### src/rtl/data_mem_responder.sv
// ============================================================================
// Module  : data_mem_responder
// Brief   : Fixed-latency word-addressed data memory answering CPU loads/stores.
// Revision: 1.0
// ============================================================================
`default_nettype none

module data_mem_responder #(
    parameter int DEPTH   = 64,
    parameter int LATENCY = 2
) (
    input  logic        CLK,
    input  logic        RST,
    input  logic        req,
    input  logic        we,
    input  logic [31:0] addr,
    input  logic [31:0] wdata,
    output logic [31:0] rdata,
    output logic        ready,
    output logic        err,
    output logic        busy
);

    localparam int         AW         = $clog2(DEPTH);
    localparam logic [3:0] C_CNT_INIT = 4'(LATENCY - 1);

    typedef enum logic [1:0] {
        S_IDLE = 2'd0,
        S_WAIT = 2'd1,
        S_RESP = 2'd2
    } state_t;

    state_t      state_q, state_d;
    logic [3:0]  cnt_q, cnt_d;
    logic        we_q, we_d;
    logic [31:0] addr_q, addr_d;
    logic [31:0] wdata_q, wdata_d;
    logic [31:0] rdata_q, rdata_d;
    logic        ready_q, ready_d;
    logic        err_q, err_d;
    logic        busy_q, busy_d;

    logic [31:0] mem_q [DEPTH];

    logic          w_access;
    logic          w_misaligned;
    logic          w_oob;
    logic          w_err;
    logic          w_commit;
    logic [AW-1:0] w_idx;

    // Any set bit above the word index means the address lies beyond DEPTH.
    assign w_misaligned = |addr_q[1:0];
    assign w_oob        = |addr_q[31:AW+2];
    assign w_err        = w_misaligned | w_oob;
    assign w_idx        = addr_q[AW+1:2];
    assign w_commit     = w_access & we_q & ~w_err;

    always_comb begin
        state_d  = state_q;
        cnt_d    = cnt_q;
        we_d     = we_q;
        addr_d   = addr_q;
        wdata_d  = wdata_q;
        rdata_d  = rdata_q;
        err_d    = err_q;
        busy_d   = busy_q;
        ready_d  = 1'b0;
        w_access = 1'b0;

        case (state_q)
            S_IDLE: begin
                if (req) begin
                    state_d = S_WAIT;
                    we_d    = we;
                    addr_d  = addr;
                    wdata_d = wdata;
                    cnt_d   = C_CNT_INIT;
                    busy_d  = 1'b1;
                end
            end
            S_WAIT: begin
                if (cnt_q == 4'd0) begin
                    state_d  = S_RESP;
                    w_access = 1'b1;
                    ready_d  = 1'b1;
                    err_d    = w_err;
                    if (w_err) begin
                        rdata_d = 32'd0;
                    end else if (we_q) begin
                        rdata_d = wdata_q;
                    end else begin
                        rdata_d = mem_q[w_idx];
                    end
                end else begin
                    cnt_d = cnt_q - 4'd1;
                end
            end
            S_RESP: begin
                state_d = S_IDLE;
                busy_d  = 1'b0;
            end
            default: begin
                state_d = S_IDLE;
                busy_d  = 1'b0;
            end
        endcase
    end

    always_ff @(posedge CLK) begin
        if (!RST) begin
            state_q <= S_IDLE;
            cnt_q   <= 4'd0;
            we_q    <= 1'b0;
            addr_q  <= 32'd0;
            wdata_q <= 32'd0;
            rdata_q <= 32'd0;
            ready_q <= 1'b0;
            err_q   <= 1'b0;
            busy_q  <= 1'b0;
        end else begin
            state_q <= state_d;
            cnt_q   <= cnt_d;
            we_q    <= we_d;
            addr_q  <= addr_d;
            wdata_q <= wdata_d;
            rdata_q <= rdata_d;
            ready_q <= ready_d;
            err_q   <= err_d;
            busy_q  <= busy_d;
        end
    end

    // Storage is deliberately not reset; a reset on the commit edge cancels the write.
    always_ff @(posedge CLK) begin
        if (RST && w_commit) begin
            mem_q[w_idx] <= wdata_q;
        end
    end

    assign rdata = rdata_q;
    assign ready = ready_q;
    assign err   = err_q;
    assign busy  = busy_q;

endmodule

`default_nettype wire

### config.mk
export PLATFORM = ihp-sg13g2
export DESIGN_NAME = data_mem_responder
export DESIGN_NICKNAME = d
export VERILOG_FILES = /design/src/rtl/data_mem_responder.sv
export SDC_FILE = /design/constraint.sdc
export NUM_CORES = 2
export LEC_CHECK = 0
export BUFFER_PORTS_ARGS = -buffer_cell sg13g2_buf_2
export CAP_MARGIN = 20
export CORE_MARGIN = 18
export CORE_UTILIZATION = 60
export CTS_CLUSTER_SIZE = 7
export DETAILED_ROUTE_END_ITERATION = 10
export HOLD_SLACK_MARGIN = 0.08
export PLACE_DENSITY = 0.8
export SLEW_MARGIN = 40
export SYNTH_ARGS = -nofsm -noshare
export SYNTH_HDL_FRONTEND = slang
export SYNTH_SLANG_ARGS = --single-unit
### constraint.sdc
create_clock -name CLK -period 3.3 [get_ports CLK]
set_input_delay 0 -clock CLK [delete_from_list [all_inputs] [get_ports CLK]]
set_output_delay 0 -clock CLK [all_outputs]
set_load 0.05 [all_outputs]
==> impl_results.md <==
- Synthesis Warnings: 1
- Cell type of the slowest stage on the worst timing path: nand2_1
- Synth-to-Final Area Change: 18.6%
- Flops & latches, synth: 2160
- Initial Util: 60.6%
- # placed instances: 9390
- Via count: 65100
- Worst hold path type: input pin to flop
- Maximum clock insertion buffer count: 4
- Share of post-route cells with drive strength above 1: 8.14%
- CTS tree: done
- Worst vdd ir: 5410 uV
- Seq/Total Area, Yosys: 56.9%
- Root buf cell: buf_16
- Setup tns final: 0 ns
- Number of core rows: 146
- Final period util: 89.6%
- Pre-CTS WS: 0.492 ns
- Die span in y: 593 um
- Final setup fails: 0
- Worst setup SP type: flop
- Hpwl dp: 310000 um
- Starting DRT DRC Count: 4752
- Drt drc: 0
- CP Cell Sequence: nor4_1, nand4_1, nor3_2, and3_1, buf_1, nand2_1, buf_2, mux2_1
- GRT overflow: 0
- NumNets Final: 9983
- Pin count of the biggest net entering global routing: 17
- CTS resizes: 0
- CP max FO: 8
- Core area: 307000 sq um
- Final Non-Filler Cells: 9928
- Port Buffer Count: 102
- CP arrival: 3.28 ns
- Fin. max-slew vios: 0
- Distinct cells, synth: 33
- CTS Buf Count: 390
- H-tree Lvls: 6
- Setup WS post-layout: 0.344 ns
- LEAKAGE: 7170 nW
- Pins over their fanout limit: 2
- Hold Crit Depth: 4
- Vias/cell: 6.56
- First-pass GRT wire length: 599000 um
- Synth Cell Area: 186000 sq um
- Min cycle time layout: 2.96 ns
- Power Total: 64.5 mW
- Reg2reg end: mem_q[19][12]$_DFFE_PP_
- Final Skew: 0.0267 ns
- Setup bufs post-CTS: 0
- Worst-path clk slew: 0.03 ns
- Finished Core Util: 71.8%
- Die Area: 351000 sq um
- Largest delay contributor family on the critical path: simple AND/OR/NAND/NOR gates
- Crit Reg-Reg Startpoint: addr_q[0]$_SDFFE_PN0P_
- Status: complete, but fails checks
- Cell Pwr Density: 293 nW/um^2
- Fill count: 11600
- Hold endpoint: addr_q[5]$_SDFFE_PN0P_
- Initial antenna violation count: 5
- Failing checks: max-fanout violations
- Worst Path Required: 3.63 ns
- Avg Cell Area, Syn: 27.0 sq um
- Final Hold Fails: 0
- Pre-antenna DRT Iters: 5
- Total global-route track usage: 15.1%
- RSZ-0062 raised after global routing: false
- WL/cell: 42.7 um
- Crit Path Class: flop to flop
- Final WL: 424000 um
- Relative slew slack: 66.8%
- HP Start: addr[5]
- Clock sinks: 2160
- Clock latency on the worst-skew pair: 0.46 ns
- TAP cells: 0
- Die width: 593 um
- Max Cap Violations: 0
- CP max stage delay: 0.68 ns
- R2R Setup Slk: 0.34 ns
- Worst-Margin Slew: 0.833 ns
- ANT nets after route: 0
- Vias in the first global route: 67600
- Setup crit end kind: flop
- Max Clock Freq: 338 MHz
- Gpl congestion: 0.524
- Worst path bufs/invs: 2
- R2R depth: 8
- Io pins: 103
- Hold_buf cts: 133
- Gate Count Post-Synth: 6874
==> flip-flops by register name, indices dropped and copies added, names as in the netlist, named ones only <==
name,count
wdata_q,32
ready,1
mem_q,2048
cnt_q,4
busy,1
addr_q,32
err,1
state_q,2
rdata,32
we_q,1
==> logic make-up after synthesis <==
group / after synthesis / share of synthesized area, %
DFF: 2160 / 56.9
muxes: 2653 / 30.6
AOI/OAI and AO/OA: 434 / 2.37
buffers and inverters: 824 / 6.22
and+or+nand+nor: 802 / 3.81
other: 1 / 0.00391
==> worst max path at each step <==
stage | start | endpoint | slack (ns) | cells past startpoint
6_report | addr_q[0]$_SDFFE_PN0P_ | mem_q[19][12]$_DFFE_PP_ | 0.34 | 8
5_1_grt | addr_q[0]$_SDFFE_PN0P_ | mem_q[12][5]$_DFFE_PP_ | 0.28 | 8
4_1_cts | addr_q[29]$_SDFFE_PN0P_ | mem_q[19][12]$_DFFE_PP_ | 0.42 | 8
3_5_place_dp | addr_q[29]$_SDFFE_PN0P_ | mem_q[19][12]$_DFFE_PP_ | 0.49 | 8
3_3_place_gp | addr_q[29]$_SDFFE_PN0P_ | mem_q[19][27]$_DFFE_PP_ | 0.57 | 8
2_1_floorplan | cnt_q[3]$_SDFFE_PN0P_ | mem_q[24][25]$_DFFE_PP_ | 1.75 | 12
==> final cells by class <==
cell class              count  area (sq um)  share of cell area, %
multi-input cells        3889         68400                   31.1
inverters                  19           103                 0.0469
diodes                      3          16.3                0.00741
tie cells                2160         15700                   7.12
flip-flops and latches   2160        106000                   48.0
clock buffers             402         18200                   8.27
repair buffers           1295         12000                   5.46
==> through the flow <==
| stage | cell area, sq um | hold WS, ns |
|---|---|---|
| after detailed placement | 200000 | 0.176 |
| final | 220000 | 0.266 |
| after global placement | 200000 | 0.172 |
| after CTS | 220000 | 0.104 |
| after global routing | 220000 | 0.107 |
| after floorplan | 201000 | 0.106 |
==> cells in the final DEF, fill, tap and decap left out, drive strengths merged <==
| cell | Yosys | layout |
|---|---|---|
| and2 | 42 | 42 |
| tiehi | 1 | 2160 |
| nor4 | 28 | 28 |
| a221oi | 25 | 25 |
| a22oi | 135 | 135 |
| nor3 | 35 | 35 |
| inv | 19 | 19 |
| nand2 | 249 | 249 |
| nand3 | 61 | 61 |
| a21oi | 118 | 118 |
| nand3b | 16 | 16 |
| a21o | 27 | 27 |
| nor2 | 122 | 122 |
| nor2b | 16 | 16 |
| dlygate4sd3 | 0 | 133 |
| and4 | 6 | 6 |
| or3 | 5 | 5 |
| dfrbpq | 2160 | 2160 |
| or2 | 7 | 7 |
| mux4 | 441 | 441 |
| and3 | 9 | 9 |
| buf | 805 | 1564 |
| or4 | 3 | 3 |
| nand2b | 169 | 169 |
| mux2 | 2212 | 2212 |
| o21ai | 129 | 129 |
| nand4 | 34 | 34 |
| antennanp | 0 | 3 |
==> cells in the mapped netlist <==
| cell | number | area (sq um) |
|---|---|---|
| buf_8 | 144 | 3400 |
| inv_1 | 19 | 103 |
| nand2_2 | 40 | 435 |
| and4_1 | 6 | 87.1 |
| dfrbpq_1 | 2160 | 106000 |
| nor3_2 | 3 | 49.0 |
| or3_1 | 5 | 63.5 |
| nor4_2 | 4 | 87.1 |
| nand4_1 | 34 | 370 |
| mux2_1 | 2212 | 40100 |
| nand2b_1 | 169 | 1530 |
| tiehi | 1 | 7.26 |
| a221oi_1 | 25 | 363 |
| nor2b_1 | 16 | 145 |
| and3_1 | 9 | 114 |
| buf_2 | 149 | 1350 |
| or4_1 | 3 | 43.5 |
| or2_1 | 7 | 63.5 |
| nor2_1 | 122 | 885 |
| a22oi_1 | 135 | 1460 |
| and2_1 | 42 | 381 |
| buf_4 | 76 | 1100 |
| buf_1 | 372 | 2700 |
| nand2_1 | 209 | 1520 |
| mux4_1 | 441 | 16800 |
| nand3_1 | 61 | 553 |
| nand3b_1 | 16 | 203 |
| nor4_1 | 24 | 261 |
| nor3_1 | 32 | 290 |
| a21oi_1 | 118 | 1070 |
| o21ai_1 | 129 | 1170 |
| buf_16 | 64 | 2900 |
| a21o_1 | 27 | 343 |
==> routing by layer <==
layer	wire, um	vias up	global-route usage, %
Metal1	-	31100	-
Metal5	640	-	0.000954
Metal3	185000	2435	23.9
Metal4	27700	97	1.75
Metal2	211000	31500	35.9
==> worst reg2reg max path, stage delays in order (launching register included) <==
cell,delay [ns]
dfrbpq_1,0.20
nor4_1,0.41
nand4_1,0.39
nor3_2,0.27
and3_1,0.19
buf_1,0.21
nand2_1,0.68
buf_2,0.31
mux2_1,0.17
==> power breakdown <==
| group | total, mW | internal (mW) | switching [mW] |
|---|---|---|---|
| sequential | 35.7 | 35.6 | 0.0884 |
| clock | 26.2 | 17.7 | 8.50 |
| combinational | 2.70 | 1.15 | 1.55 |
| total | 64.5 | 54.4 | 10.1 |
No activity file was read; power rests on OpenSTA's default activity.
